File: config.mk
export PLATFORM = asap7
export DESIGN_NAME = store_buffer
export DESIGN_NICKNAME = d
export VERILOG_FILES = /design/src/rtl/store_buffer_pkg.sv /design/src/rtl/sb_fwd_match.sv /design/src/rtl/store_buffer.sv
export SDC_FILE = /design/constraint.sdc
export NUM_CORES = 1
export LEC_CHECK = 0
export BUFFER_PORTS_ARGS = -buffer_cell BUFx2_ASAP7_75t_R
export CORE_AREA = 1.2 1.2 32.6 32.8
export CORNER = WC
export DETAILED_ROUTE_END_ITERATION = 12
export DIE_AREA = 0 0 33.8 34
export HOLD_SLACK_MARGIN = 8.0
export SLEW_MARGIN = 10
export SYNTH_ARGS = -nofsm -noshare
export SYNTH_HDL_FRONTEND = slang
export SYNTH_SLANG_ARGS = --single-unit
File: constraint.sdc
# times in ps, capacitances in fF
create_clock -name clk -period 1810 [get_ports clk]
set_clock_uncertainty 10 [all_clocks]
set_input_delay 0 -clock clk [delete_from_list [all_inputs] [get_ports clk]]
set_output_delay 0 -clock clk [all_outputs]
set_load 10 [all_outputs]
File: src/rtl/store_buffer_pkg.sv
// Shared widths and the buffered-store record for the posted-write store buffer.
package store_buffer_pkg;
   localparam int SB_DEPTH  = 4;
   localparam int SB_ADDR_W = 32;
   localparam int SB_DATA_W = 32;
   localparam int SB_CNT_W  = 16;
   localparam int BE_W      = SB_DATA_W / 8;
   localparam int PTR_W     = $clog2(SB_DEPTH);

   typedef struct packed {
      logic [SB_ADDR_W-1:0] addr;
      logic [SB_DATA_W-1:0] data;
      logic [BE_W-1:0]      be;
   } sb_entry_t;
endpackage

File: src/rtl/sb_fwd_match.sv
// Store-to-load forwarding: youngest valid entry whose word address matches the load wins.
module sb_fwd_match
   import store_buffer_pkg::*;
#(
   parameter int DEPTH = SB_DEPTH
)(
   input  sb_entry_t [DEPTH-1:0]     entries,
   input  logic      [DEPTH-1:0]     valid,
   input  logic      [PTR_W-1:0]     tail,
   input  logic      [SB_ADDR_W-1:0] LoadAddr,
   output logic                      FwdHit,
   output logic      [SB_DATA_W-1:0] FwdData,
   output logic                      FwdConflict
);
   localparam logic [SB_ADDR_W-1:0] WORD_MASK = ~SB_ADDR_W'(3);

   logic             found;
   logic [PTR_W-1:0] idx;

   always_comb begin
      FwdHit      = 1'b0;
      FwdData     = '0;
      FwdConflict = 1'b0;
      found       = 1'b0;
      idx         = '0;
      // walk from the slot just behind tail (youngest) back toward head
      for (int k = 0; k < DEPTH; k++) begin
         idx = tail - PTR_W'(k + 1);
         if (!found && valid[idx] &&
             (((entries[idx].addr ^ LoadAddr) & WORD_MASK) == '0)) begin
            found = 1'b1;
            if (&entries[idx].be) begin
               FwdHit  = 1'b1;
               FwdData = entries[idx].data;
            end else begin
               FwdConflict = 1'b1;
            end
         end
      end
   end
endmodule

File: src/rtl/store_buffer.sv
// Posted-write FIFO between the core store port and a valid/ready data memory,
// with load snooping so the core observes its own undrained stores.
module store_buffer
   import store_buffer_pkg::*;
#(
   parameter int DEPTH  = SB_DEPTH,
   parameter int ADDR_W = SB_ADDR_W,
   parameter int DATA_W = SB_DATA_W,
   parameter int CNT_W  = SB_CNT_W
)(
   input  logic                clk,
   input  logic                reset,
   input  logic                MemWrite,
   input  logic [ADDR_W-1:0]   ALUResult,
   input  logic [DATA_W-1:0]   WriteData,
   input  logic [DATA_W/8-1:0] ByteEn,
   input  logic [ADDR_W-1:0]   LoadAddr,
   output logic                StoreStall,
   output logic                FwdHit,
   output logic [DATA_W-1:0]   FwdData,
   output logic                FwdConflict,
   output logic                Drained,
   output logic                mem_valid,
   output logic [ADDR_W-1:0]   mem_addr,
   output logic [DATA_W-1:0]   mem_wdata,
   output logic [DATA_W/8-1:0] mem_be,
   input  logic                mem_ready,
   output logic [CNT_W-1:0]    RetiredCnt
);
   sb_entry_t [DEPTH-1:0] ent_q;
   logic [PTR_W-1:0]      head, tail;
   logic [PTR_W:0]        count;
   logic [DEPTH-1:0]      valid;
   logic                  push, pop;

   // full/empty come from registered count only, so mem_ready never reaches StoreStall
   assign StoreStall = (count == (PTR_W+1)'(DEPTH));
   assign Drained    = (count == '0);
   assign mem_valid  = !Drained;
   assign push       = MemWrite && !StoreStall;
   assign pop        = mem_valid && mem_ready;

   assign mem_addr   = ent_q[head].addr;
   assign mem_wdata  = ent_q[head].data;
   assign mem_be     = ent_q[head].be;

   always_ff @(posedge clk or posedge reset) begin
      if (reset) begin
         ent_q      <= '0;
         head       <= '0;
         tail       <= '0;
         count      <= '0;
         RetiredCnt <= '0;
      end else begin
         if (push) begin
            ent_q[tail] <= '{addr: ALUResult, data: WriteData, be: ByteEn};
            tail        <= tail + 1'b1;
         end
         if (pop) begin
            head       <= head + 1'b1;
            RetiredCnt <= RetiredCnt + 1'b1;
         end
         case ({push, pop})
            2'b10:   count <= count + 1'b1;
            2'b01:   count <= count - 1'b1;
            default: count <= count;
         endcase
      end
   end

   // slot i is live when its distance from head is below the occupancy
   for (genvar i = 0; i < DEPTH; i++) begin : g_valid
      logic [PTR_W-1:0] off;
      assign off      = PTR_W'(i) - head;
      assign valid[i] = ({1'b0, off} < count);
   end

   sb_fwd_match #(.DEPTH(DEPTH)) u_fwd (
      .entries     (ent_q),
      .valid       (valid),
      .tail        (tail),
      .LoadAddr    (LoadAddr),
      .FwdHit      (FwdHit),
      .FwdData     (FwdData),
      .FwdConflict (FwdConflict)
   );
endmodule
File: asap7_excerpts/config.mk
# Some lines of asap7/config.mk
# A value set with ?= is a default, which the design's own settings replace.
export DONT_USE_CELLS          = *x1p*_ASAP7* *xp*_ASAP7*
export DONT_USE_CELLS          += SDF* ICG*
export IO_PLACER_H             ?= M4
export IO_PLACER_V             ?= M5
export MIN_ROUTING_LAYER       ?= M2
export MIN_CLK_ROUTING_LAYER   ?= M4
export MAX_ROUTING_LAYER       ?= M7
File: asap7_excerpts/tech.lef
# Some lines of asap7/lef/asap7_tech_1x_201209.lef
LAYER M1
  TYPE ROUTING ;
  DIRECTION VERTICAL ;
  PITCH 0.036 ;
  WIDTH 0.018 ;
END M1
LAYER M2
  TYPE ROUTING ;
  DIRECTION HORIZONTAL ;
  WIDTH 0.018 ;
  PITCH 0.045 0.036 ;
END M2
LAYER M3
  TYPE ROUTING ;
  DIRECTION VERTICAL ;
  PITCH 0.036 ;
  WIDTH 0.018 ;
END M3
LAYER M4
  TYPE ROUTING ;
  DIRECTION HORIZONTAL ;
  PITCH 0.048 ;
  WIDTH 0.024 ;
END M4
LAYER M5
  TYPE ROUTING ;
  DIRECTION VERTICAL ;
  PITCH 0.048 ;
  WIDTH 0.024 ;
END M5
LAYER M6
  TYPE ROUTING ;
  DIRECTION HORIZONTAL ;
  PITCH 0.064 ;
  WIDTH 0.032 ;
END M6
LAYER M7
  TYPE ROUTING ;
  DIRECTION VERTICAL ;
  PITCH 0.064 ;
  WIDTH 0.032 ;
  TYPE ROUTING ;
  DIRECTION VERTICAL ;
END M7
# Some lines of asap7/lef/asap7sc7p5t_28_R_1x_220121a.lef
SITE asap7sc7p5t
  CLASS CORE ;
  SIZE 0.054 BY 0.270 ;
END asap7sc7p5t
File: asap7_excerpts/setRC.tcl
# Some lines of asap7/setRC.tcl
# kohm/um and fF/um, for estimates until the routed wires are extracted.
set_layer_rc -layer M2 -resistance 4.62311E-02 -capacitance 1.84542E-01
set_layer_rc -layer M3 -resistance 3.63251E-02 -capacitance 1.53955E-01
set_layer_rc -layer M4 -resistance 2.03083E-02 -capacitance 1.89434E-01
set_layer_rc -layer M5 -resistance 1.93005E-02 -capacitance 1.71593E-01
set_layer_rc -layer M6 -resistance 1.18619E-02 -capacitance 1.76146E-01
set_layer_rc -layer M7 -resistance 1.25311E-02 -capacitance 1.47030E-01
set_wire_rc -signal -resistance 3.23151E-02 -capacitance 1.73323E-01
set_wire_rc -clock -resistance 5.13971E-02 -capacitance 1.44549E-01
File: asap7_excerpts/cells.lib
/* An excerpt, not the whole library; the values are those that the flow read. Cells: for some kinds
   of gate, the type with the most instances after synthesis. It also covers part of the worst setup
   path after synthesis. Delay tables are given for some arcs of that path, cut to the rows and
   columns near its slews and loads. Further tables are examples, with their first few index points
   only. All files have the units and conditions of the first. Other cells, attributes and tables
   are omitted. */
/* asap7/lib/NLDM/asap7sc7p5t_AO_RVT_SS_nldm_211120.lib.gz */
library (asap7sc7p5t_AO_RVT_SS_nldm_211120) {
  delay_model : table_lookup;
  capacitive_load_unit (1,ff);
  leakage_power_unit : "1pW";
  time_unit : "1ps";
  voltage_unit : "1V";
  nom_temperature : 100;
  nom_voltage : 0.63;
  operating_conditions (PVT_0P63V_100C) {
    process : 1;
    temperature : 100;
    voltage : 0.63;
  }
  cell (AO21x1_ASAP7_75t_R) {
    area : 0.08748;
    leakage_power () {
      value : 1595.57;
    }
    pin (Y) {
      direction : output;
      function : "(A1 * A2) + (B)";
    }
    pin (A1) {
      direction : input;
      capacitance : 0.514506;
    }
    pin (A2) {
      direction : input;
      capacitance : 0.528252;
    }
    pin (B) {
      direction : input;
      capacitance : 0.529141;
    }
  }
}
/* asap7/lib/NLDM/asap7sc7p5t_INVBUF_RVT_SS_nldm_220122.lib.gz */
library (asap7sc7p5t_INVBUF_RVT_SS_nldm_211120) {
  lu_table_template (delay_template_7x7_x1) {
    variable_1 : input_net_transition;
    variable_2 : total_output_net_capacitance;
  }
  cell (BUFx12f_ASAP7_75t_R) {
    area : 0.26244;
    pin (Y) {
      direction : output;
      function : "A";
      timing () {
        related_pin : "A";
        timing_sense : positive_unate;
        timing_type : combinational;
        cell_rise (delay_template_7x7_x1) {
          index_1 ("80, 160");
          index_2 ("5.76, 11.52");
          values ( \
            "42.113, 46.1799", \
            "54.9534, 59.3618" \
          );
        }
      }
    }
    pin (A) {
      direction : input;
      capacitance : 2.17579;
    }
  }
}
/* asap7/lib/NLDM/asap7sc7p5t_OA_RVT_SS_nldm_211120.lib.gz */
library (asap7sc7p5t_OA_RVT_SS_nldm_211120) {
  lu_table_template (delay_template_7x7_x1) {
    variable_1 : input_net_transition;
    variable_2 : total_output_net_capacitance;
  }
  power_lut_template (power_template_7x7_x1) {
    variable_1 : input_transition_time;
    variable_2 : total_output_net_capacitance;
  }
  cell (OA211x2_ASAP7_75t_R) {
    area : 0.11664;
    pin (Y) {
      direction : output;
      function : "(A1 * B * C) + (A2 * B * C)";
      timing () {
        related_pin : "A1";
        timing_sense : positive_unate;
        timing_type : combinational;
        cell_fall (delay_template_7x7_x1) {
          index_1 ("40, 80");
          index_2 ("1.44, 2.88, 5.76");
          values ( \
            "56.8861, 62.9885, 72.6912", \
            "65.9658, 72.1268, 81.8807" \
          );
        }
      }
    }
    pin (A1) {
      direction : input;
      capacitance : 0.452518;
    }
    pin (A2) {
      direction : input;
      capacitance : 0.481403;
    }
    pin (B) {
      direction : input;
      capacitance : 0.364942;
    }
    pin (C) {
      direction : input;
      capacitance : 0.375156;
    }
  }
  cell (OA21x2_ASAP7_75t_R) {
    area : 0.10206;
    leakage_power () {
      value : 2495.68;
    }
    pin (Y) {
      direction : output;
      function : "(A1 * B) + (A2 * B)";
      internal_power () {
        related_pin : "B";
        when : "(!A1 * A2)";
        rise_power (power_template_7x7_x1) {
          index_1 ("5, 10, 20");
          index_2 ("1.44, 2.88");
          values ( \
            "0.137654, 0.143701", \
            "0.135728, 0.141562", \
            "0.132475, 0.137758" \
          );
        }
      }
    }
    pin (A1) {
      direction : input;
      capacitance : 0.513005;
    }
    pin (A2) {
      direction : input;
      capacitance : 0.542924;
    }
    pin (B) {
      direction : input;
      capacitance : 0.531608;
    }
  }
}
/* asap7/lib/NLDM/asap7sc7p5t_SIMPLE_RVT_SS_nldm_211120.lib.gz */
library (asap7sc7p5t_SIMPLE_RVT_SS_nldm_211120) {
  lu_table_template (delay_template_7x7_x1) {
    variable_1 : input_net_transition;
    variable_2 : total_output_net_capacitance;
  }
  power_lut_template (power_template_7x7_x1) {
    variable_1 : input_transition_time;
    variable_2 : total_output_net_capacitance;
  }
  cell (NAND2x1_ASAP7_75t_R) {
    area : 0.08748;
    leakage_power () {
      value : 1019.9;
    }
    pin (Y) {
      direction : output;
      function : "(!A) + (!B)";
      internal_power () {
        related_pin : "B";
        rise_power (power_template_7x7_x1) {
          index_1 ("5, 10, 20");
          index_2 ("0.72, 1.44, 2.88");
          values ( \
            "0.154834, 0.159677, 0.1632", \
            "0.148475, 0.154539, 0.158739", \
            "0.143537, 0.146808, 0.152931" \
          );
        }
      }
    }
    pin (A) {
      direction : input;
      capacitance : 0.924899;
    }
    pin (B) {
      direction : input;
      capacitance : 0.924444;
    }
  }
  cell (NAND3x2_ASAP7_75t_R) {
    area : 0.2916;
    pin (Y) {
      direction : output;
      function : "(!A) + (!B) + (!C)";
      timing () {
        related_pin : "C";
        timing_sense : negative_unate;
        timing_type : combinational;
        cell_rise (delay_template_7x7_x1) {
          index_1 ("20, 40, 80");
          index_2 ("2.88, 5.76, 11.52");
          values ( \
            "31.021, 40.5525, 59.4762", \
            "38.3905, 48.002, 66.903", \
            "52.0492, 63.0631, 82.1562" \
          );
        }
      }
    }
    pin (A) {
      direction : input;
      capacitance : 2.46724;
    }
    pin (B) {
      direction : input;
      capacitance : 2.40927;
    }
    pin (C) {
      direction : input;
      capacitance : 2.20627;
    }
  }
  cell (OR4x1_ASAP7_75t_R) {
    area : 0.10206;
    pin (Y) {
      direction : output;
      function : "(A) + (B) + (C) + (D)";
      timing () {
        related_pin : "A";
        timing_sense : positive_unate;
        timing_type : combinational;
        cell_fall (delay_template_7x7_x1) {
          index_1 ("10, 20, 40");
          index_2 ("2.88, 5.76, 11.52");
          values ( \
            "67.0799, 83.7848, 113.391", \
            "68.78, 85.5284, 115.071", \
            "73.6193, 90.342, 119.919" \
          );
        }
      }
    }
    pin (A) {
      direction : input;
      capacitance : 0.553988;
    }
    pin (B) {
      direction : input;
      capacitance : 0.50988;
    }
    pin (C) {
      direction : input;
      capacitance : 0.505853;
    }
    pin (D) {
      direction : input;
      capacitance : 0.524946;
    }
  }
}
Word-level counts from Yosys, hierarchy flattened:

Index checks and enable logic that the tools add are counted.

* output and inout port bits: 121
* register bits after elaboration: 295

* muxes and demuxes: 49
* $lt $le $gt $ge: 10
* bitwise operators: 4
* equal/unequal tests: 3
* reduce and logical (&&, ||, !) cells: 25
* add/sub/neg operators: 12

Operators with widths (number)
* binary-select mux 68 bit (select 2 bit): 5
* two-way mux 68 bit: 6
* bitwise mux 272 bit: 1
* two-way mux 32 bit: 8
* demux 68 bit (select 2 bit): 1
* logical NOT 32 bit: 4
* XOR 32 bit: 4
* two-way mux 1 bit: 23
* adder 16 x 1 -> 16 bit, second input constant: 1
* AND reduction 4 bit: 4
* < comparator 2 x 3 -> 1 bit, second input constant: 5
* < comparator 2 x 3 -> 1 bit: 4
* logical AND 1 bit: 10
* binary-select mux 1 bit (select 2 bit): 4
* one-hot mux 3 bit (2 select lines): 1
* logical NOT 1 bit: 5
* adder 2 x 1 -> 2 bit, second input constant: 2
* subtractor 1 x 2 -> 2 bit, first input constant: 2
* subtractor 2 bit, first input constant: 2
* subtractor 2 bit, second input constant: 2
* adder 3 x 1 -> 3 bit, second input constant: 1
* equality test 3 bit, second input constant: 1
* logical NOT 3 bit: 1
* subtractor 3 x 1 -> 3 bit, second input constant: 1
* other kinds (5): 5

Logic depth before layout (Yosys ltp):

* depth after elaboration: 19
* gate-level depth with buffers: 14

Modules after synthesis:

Synthesis repeated with hierarchy kept, for this count alone.

* cell total of the unflattened synthesis: 3439
* area total of the unflattened synthesis: 398.705 um2

By module, submodules not included
* store_buffer: times used 1, cells an instance 1682, area an instance 227.186 um2, sequential area each 111.829 um2
* sb_fwd_match: times used 1, cells an instance 1757, area an instance 171.519 um2, sequential area each 0.000 um2

Worst setup path after synthesis:

OpenSTA, ideal clock, no wires.

* path kind: flip-flop to output port
* start point: reg tail[0]
* end point: out FwdData[0]
* arrival time: 740.2 ps
* slack: 1059.8 ps
* stages on the path, launching flop included: 13
* cell sequence: DFFASRHQNx1 > BUFx3 > BUFx2 > OA211x2 > OR3x1 > AO22x1 > OR4x1 > OR4x1 > OA211x2 > BUFx3 > NAND3x2 > BUFx12f > AO31x2

* cells in the longest elaborated chain, start to end: 19

Ends and longest elaborated chain
* start: declaration: line store_buffer.sv:31 `logic [PTR_W-1:0] head, tail;`
* start signal: assignment: line store_buffer.sv:57 `tail <= tail + 1'b1;`
* subtractor 2 x 1 -> 2 bit: line sb_fwd_match.sv:28 `idx = tail - PTR_W'(k + 1);`
* binary-select mux 68 bit (select 2 bit): line sb_fwd_match.sv:30, sb_fwd_match.sv:32, sb_fwd_match.sv:34
* two-way mux 68 bit (implied by the code): line sb_fwd_match.sv:32 `if (&entries[idx].be) begin`
* XOR 32 bit: line sb_fwd_match.sv:30 `(((entries[idx].addr ^ LoadAddr) & WORD_MASK) == '0)) begin`
* logical NOT 32 bit: line sb_fwd_match.sv:30
* logical AND 1 bit: line sb_fwd_match.sv:29 `if (!found && valid[idx] &&`
* two-way mux 1 bit: line sb_fwd_match.sv:29
* logical NOT 1 bit: line sb_fwd_match.sv:29
* logical AND 1 bit (2 in a row): line sb_fwd_match.sv:29
* two-way mux 1 bit: line sb_fwd_match.sv:29
* logical NOT 1 bit: line sb_fwd_match.sv:29
* logical AND 1 bit (2 in a row): line sb_fwd_match.sv:29
* two-way mux 1 bit: line sb_fwd_match.sv:29
* logical NOT 1 bit: line sb_fwd_match.sv:29
* logical AND 1 bit (2 in a row): line sb_fwd_match.sv:29
* two-way mux 32 bit (*): line sb_fwd_match.sv:29
* end: declaration: line store_buffer.sv:20 `output logic [DATA_W-1:0] FwdData,`

Every way passes the cells marked *; elsewhere a longest branch is shown, timed or not. The select of a mux whose other input is x is not followed.

Worst setup path in the final report:

* start point: reg tail[0]
* end point: out FwdData[1]

Same word-level chain as after synthesis.

The excerpt's cells in the synthesized netlist:

Cells by type
* NAND2x1: number 480, total area 41.990 um2
* AO21x1: number 445, total area 38.929 um2
* OA21x2: number 424, total area 43.273 um2
* OA211x2: number 238, total area 27.760 um2
* OR4x1: number 15, total area 1.531 um2
* BUFx12f: number 5, total area 1.312 um2
* NAND3x2: number 1, total area 0.292 um2
* other types (34): number 1563, total area 236.721 um2
* total: number 3171, total area 391.808 um2

Worst setup path after synthesis, arc by arc:

OpenSTA, ideal clock, no wires.

* path kind: flip-flop to output port
* launch clock arrival: 0.0 ps

Arcs
* DFFASRHQNx1: arc CLK->QN, edge in and out rise->fall, slew at the input 0.0 ps, fanout 3, load 3.87 fF, arc delay 109.1 ps
* BUFx3: arc A->Y, edge in and out fall->fall, slew at the input 69.4 ps, fanout 10, load 5.39 fF, arc delay 53.5 ps
* BUFx2: arc A->Y, edge in and out fall->fall, slew at the input 27.1 ps, fanout 10, load 6.99 fF, arc delay 51.1 ps
* OA211x2: arc A2->Y, edge in and out fall->fall, slew at the input 41.5 ps, fanout 2, load 1.38 fF, arc delay 58.5 ps
* OR3x1: arc C->Y, edge in and out fall->fall, slew at the input 24.2 ps, fanout 1, load 0.40 fF, arc delay 44.6 ps
* AO22x1: arc B2->Y, edge in and out fall->fall, slew at the input 15.7 ps, fanout 1, load 0.52 fF, arc delay 37.8 ps
* OR4x1: arc D->Y, edge in and out fall->fall, slew at the input 15.8 ps, fanout 1, load 0.55 fF, arc delay 57.5 ps
* OR4x1: arc A->Y, edge in and out fall->fall, slew at the input 20.6 ps, fanout 5, load 3.61 fF, arc delay 73.2 ps
* OA211x2: arc A1->Y, edge in and out fall->fall, slew at the input 51.1 ps, fanout 1, load 0.59 fF, arc delay 55.8 ps
* BUFx3: arc A->Y, edge in and out fall->fall, slew at the input 20.1 ps, fanout 7, load 5.12 fF, arc delay 37.9 ps
* NAND3x2: arc C->Y, edge in and out fall->rise, slew at the input 24.4 ps, fanout 5, load 8.50 fF, arc delay 51.2 ps
* BUFx12f: arc A->Y, edge in and out rise->rise, slew at the input 81.0 ps, fanout 10, load 10.16 fF, arc delay 45.4 ps
* AO31x2: arc A1->Y, edge in and out rise->rise, slew at the input 21.9 ps, fanout 1, load 10.00 fF, arc delay 64.6 ps

* arrival time: 740.2 ps
* required time: 1800.0 ps
* slack: 1059.8 ps

==> qor.csv <==
stage,metric,value,unit
clock_network,cts_max_level,1,
setup_path,critPathCaptureType,output port,
drt,vias,32714,
synthesis,synth_area_leaders,"DFFASRHQNx1 29%, OA21x2 11%, NAND2x1 11%",
drt,dr.first_iter.drc_count,710,
drt,dr_wl_m3,5250,microns
clock_network,cts.clk_slew.worst_paths,23,ps
timing,hold_viol,0,
clock_network,numCtsBuffers,21,
floorplan,start_util,39.9,%
synthesis,post-synth-top-count-cell,NAND2x1,
setup_path,critPathSlowestCell,DFFASRHQNx1,
synthesis,syn_avg_cell_area,0.124,sq um
setup_path,r2r_cells,6,
setup_path,path_max_fanout,73,
setup_path,crit_required,1800,ps
place,finalWeightedCongestion,0.586,
timing,final.period_utilization,81.0,%
timing,tightest_slew,291,ps
floorplan,dieHeight,34,microns
floorplan,core_area,981,sq um
global_routing,grt_pass1_vias,28512,
setup_path,cpLargestDelayFamily,simple AND/OR/NAND/NOR gates,
timing,finalSetupViolations,0,
place,dp_hpwl,7170,microns
timing,relSlewSlack,9.08,%
setup_path,crit_start,tail[0],
clock_network,root_buffer,BUFx8,
synthesis,yosysWarnings,1,
setup_path,crit_buf_inv,3,
setup_path,r2r_start,tail[0],
global_routing,grt_use_total,11.1,%
floorplan,rows,116,
synthesis,ys_seq_elements,295,
clock_network,cts_num_sinks,295,
drt,drt_first_pass_iters,4,
drt,drt-total-wl,11000,microns
place,place_ws,502,ps
clock_network,clock_latency,138,ps
synthesis,synth_cell_types,41,
drt,drc,0,
synthesis,async_flop_share,100,%
cells_and_area,fillers,5457,
timing,min_period,1466,ps
clock_network,cts_tree,built,
setup_path,arrival,1456,ps
min_path,min_path_type,input pin to flip-flop,
setup_path,cp_num_cells,12,
drt,drtAntennaViolNets,0,
global_routing,overflow,0,
drt,via_per_inst,7.81,
cells_and_area,layout-drive-gt1-share,44.7,%
synthesis,synth_top_cell_by_area,DFFASRHQNx1,
setup_path,critPathKind,flip-flop to output port,
timing,rsz0062_at_grt,no,
flow_run,maxCapViolCount,0,
cells_and_area,num_antenna_cells,0,
synthesis,netlist_top_cells_count,"480 x NAND2x1, 445 x AO21x1, 424 x OA21x2",
floorplan,ios,225,
drt,m2_length,4420,microns
timing,drv_slew,0,
place,port_buffers,222,
clock_network,max-clock-path-buffers,3,
drt,route.m4.wl,1020,microns
cells_and_area,multi_input_area,247,sq um
power,peakVddDrop,0.00153,V
cells_and_area,layout.nets,3986,
setup_path,cp-endpoint,FwdData[1],
setup_path,cpPeakStageDelay,192,ps
timing,timing.setup.tns,0,ps
cells_and_area,area.growth.synth_to_final,15.1,%
setup_path,startpoint_type,flip-flop,
synthesis,synth_area,392,sq um
synthesis,seq_area_frac_synth,28.5,%
cells_and_area,seq_area,112,sq um
global_routing,grt_start_max_net_pins,96,
drt,routedWlPerCell,2.63,microns
timing,max_freq,682,MHz
synthesis,netlist_instances,3171,
setup_path,path_cells,"BUFx5, NAND2x1, OA211x2, OR3x1, AO22x1, OR5x1, OR4x1, OA211x2, NAND3x2, BUFx2, AO31x2, BUFx2",
synthesis,synth_ff_type,DFFASRHQNx1,
setup_path,r2r_end,ent_q[56],
floorplan,die_width,33.8,microns
floorplan,dieArea,1150,sq um
status,status,"complete, no violations",
setup_path,r2r_slack,813,ps
power,power_density,3910,nW/um^2
synthesis,synth_top_area_share,28.5,%
power,p_leak,4430,nW
timing,setup_ws,344,ps
global_routing,grt_pass1_wl,16400,microns
through the flow:
stage	hold WS, ps	util, %	cells	power [mW]	area [sq um]
5_1_grt	15.0	46.0	4187	1.83	451
3_5_place_dp	33.3	41.9	3724	1.59	411
3_3_place_gp	33.5	41.9	3724	1.59	411
4_1_cts	11.7	45.9	4186	1.76	451
2_1_floorplan	4.85	-	3465	1.45	405
6_report	22.4	46.0	4187	1.76	451
layout make-up:
cell class | instances | share of cell area [%]
Tap cell | 291 | 1.88
Tie cell | 295 | 2.86
Inverter | 209 | 2.08
Multi-Input combinational cell | 2363 | 54.8
Timing Repair Buffer | 697 | 11.6
Sequential cell | 295 | 24.8
Clock inverter | 8 | 0.230
Clock buffer | 29 | 1.71
sequential cells by signal, indices dropped and copies added (netlist names):
name        cells
RetiredCnt     16
count           3
ent_q         272
head            2
tail            2
power breakdown:
part           switching, mW  leakage, nW  internal [mW]
logic                  0.673         3460          0.597
clock network         0.0617          180         0.0723
registers             0.0882          792          0.266
total                  0.823         4430          0.936
worst min path at each step:
stage | startpoint | end | slack (ps) | cells after the start
after floorplan | ALUResult[0] | ent_q[240] | 5 | 1
after global placement | reset | ent_q[157] | 33 | 2
after detailed placement | reset | ent_q[157] | 33 | 2
after CTS | WriteData[28] | ent_q[236] | 12 | 7
after global routing | WriteData[28] | ent_q[32] | 15 | 7
final | ALUResult[20] | ent_q[124] | 22 | 7
layer usage:
metal	track usage [%]	share of wire, %
M6	0	0
M4	2.04	9.2
M5	2.08	2.8
M2	27.9	40
M7	0	0
M3	22.2	48
worst register-to-register path, delay by kind of cell (launching register included):
family,cells,stage delay (ps)
simple gates,1,90
compound gates,1,81
flops,1,185
buf+inv,4,597
kinds of logic (layout without fill, tap and decap cells):
family | Yosys count | after routing | synth area share, %
compound gates | 1320 | 1320 | 36.9
xor+xnor | 116 | 116 | 4.75
buf+inv | 512 | 943 | 8.40
other cells | 1 | 295 | 0.0112
flops | 295 | 295 | 28.5
simple gates | 927 | 927 | 21.4
cell usage in the layout (no fill, tap or decap), types with 12 or more instances in the layout:
cell / count
AOI211x1: 17
OR2x2: 21
XOR2x2: 24
AND3x1: 12
OR3x1: 93
AO31x2: 32
OR4x1: 15
XNOR2x2: 92
AO211x2: 17
BUFx16f: 19
OR5x1: 12
NAND2x1: 480
BUFx5: 17
OAI21x1: 68
AND4x1: 48
INVx1: 204
AO222x2: 32
NOR2x1: 107
DFFASRHQNx1: 295
OA211x2: 238
AOI21x1: 15
OA21x2: 424
AND2x2: 115
AO21x1: 445
BUFx2: 660
BUFx3: 14
TIEHIx1: 295
repair_timing:
| item | in CTS | in global routing |
|---|---|---|
| hold buffers | 425 | 0 |
| endpoints found under the setup margin | 0 | 0 |
| hold endpoints to repair | 372 | 0 |
| setup buffers | 0 | 0 |
No activity file was read; power rests on OpenSTA's default activity.
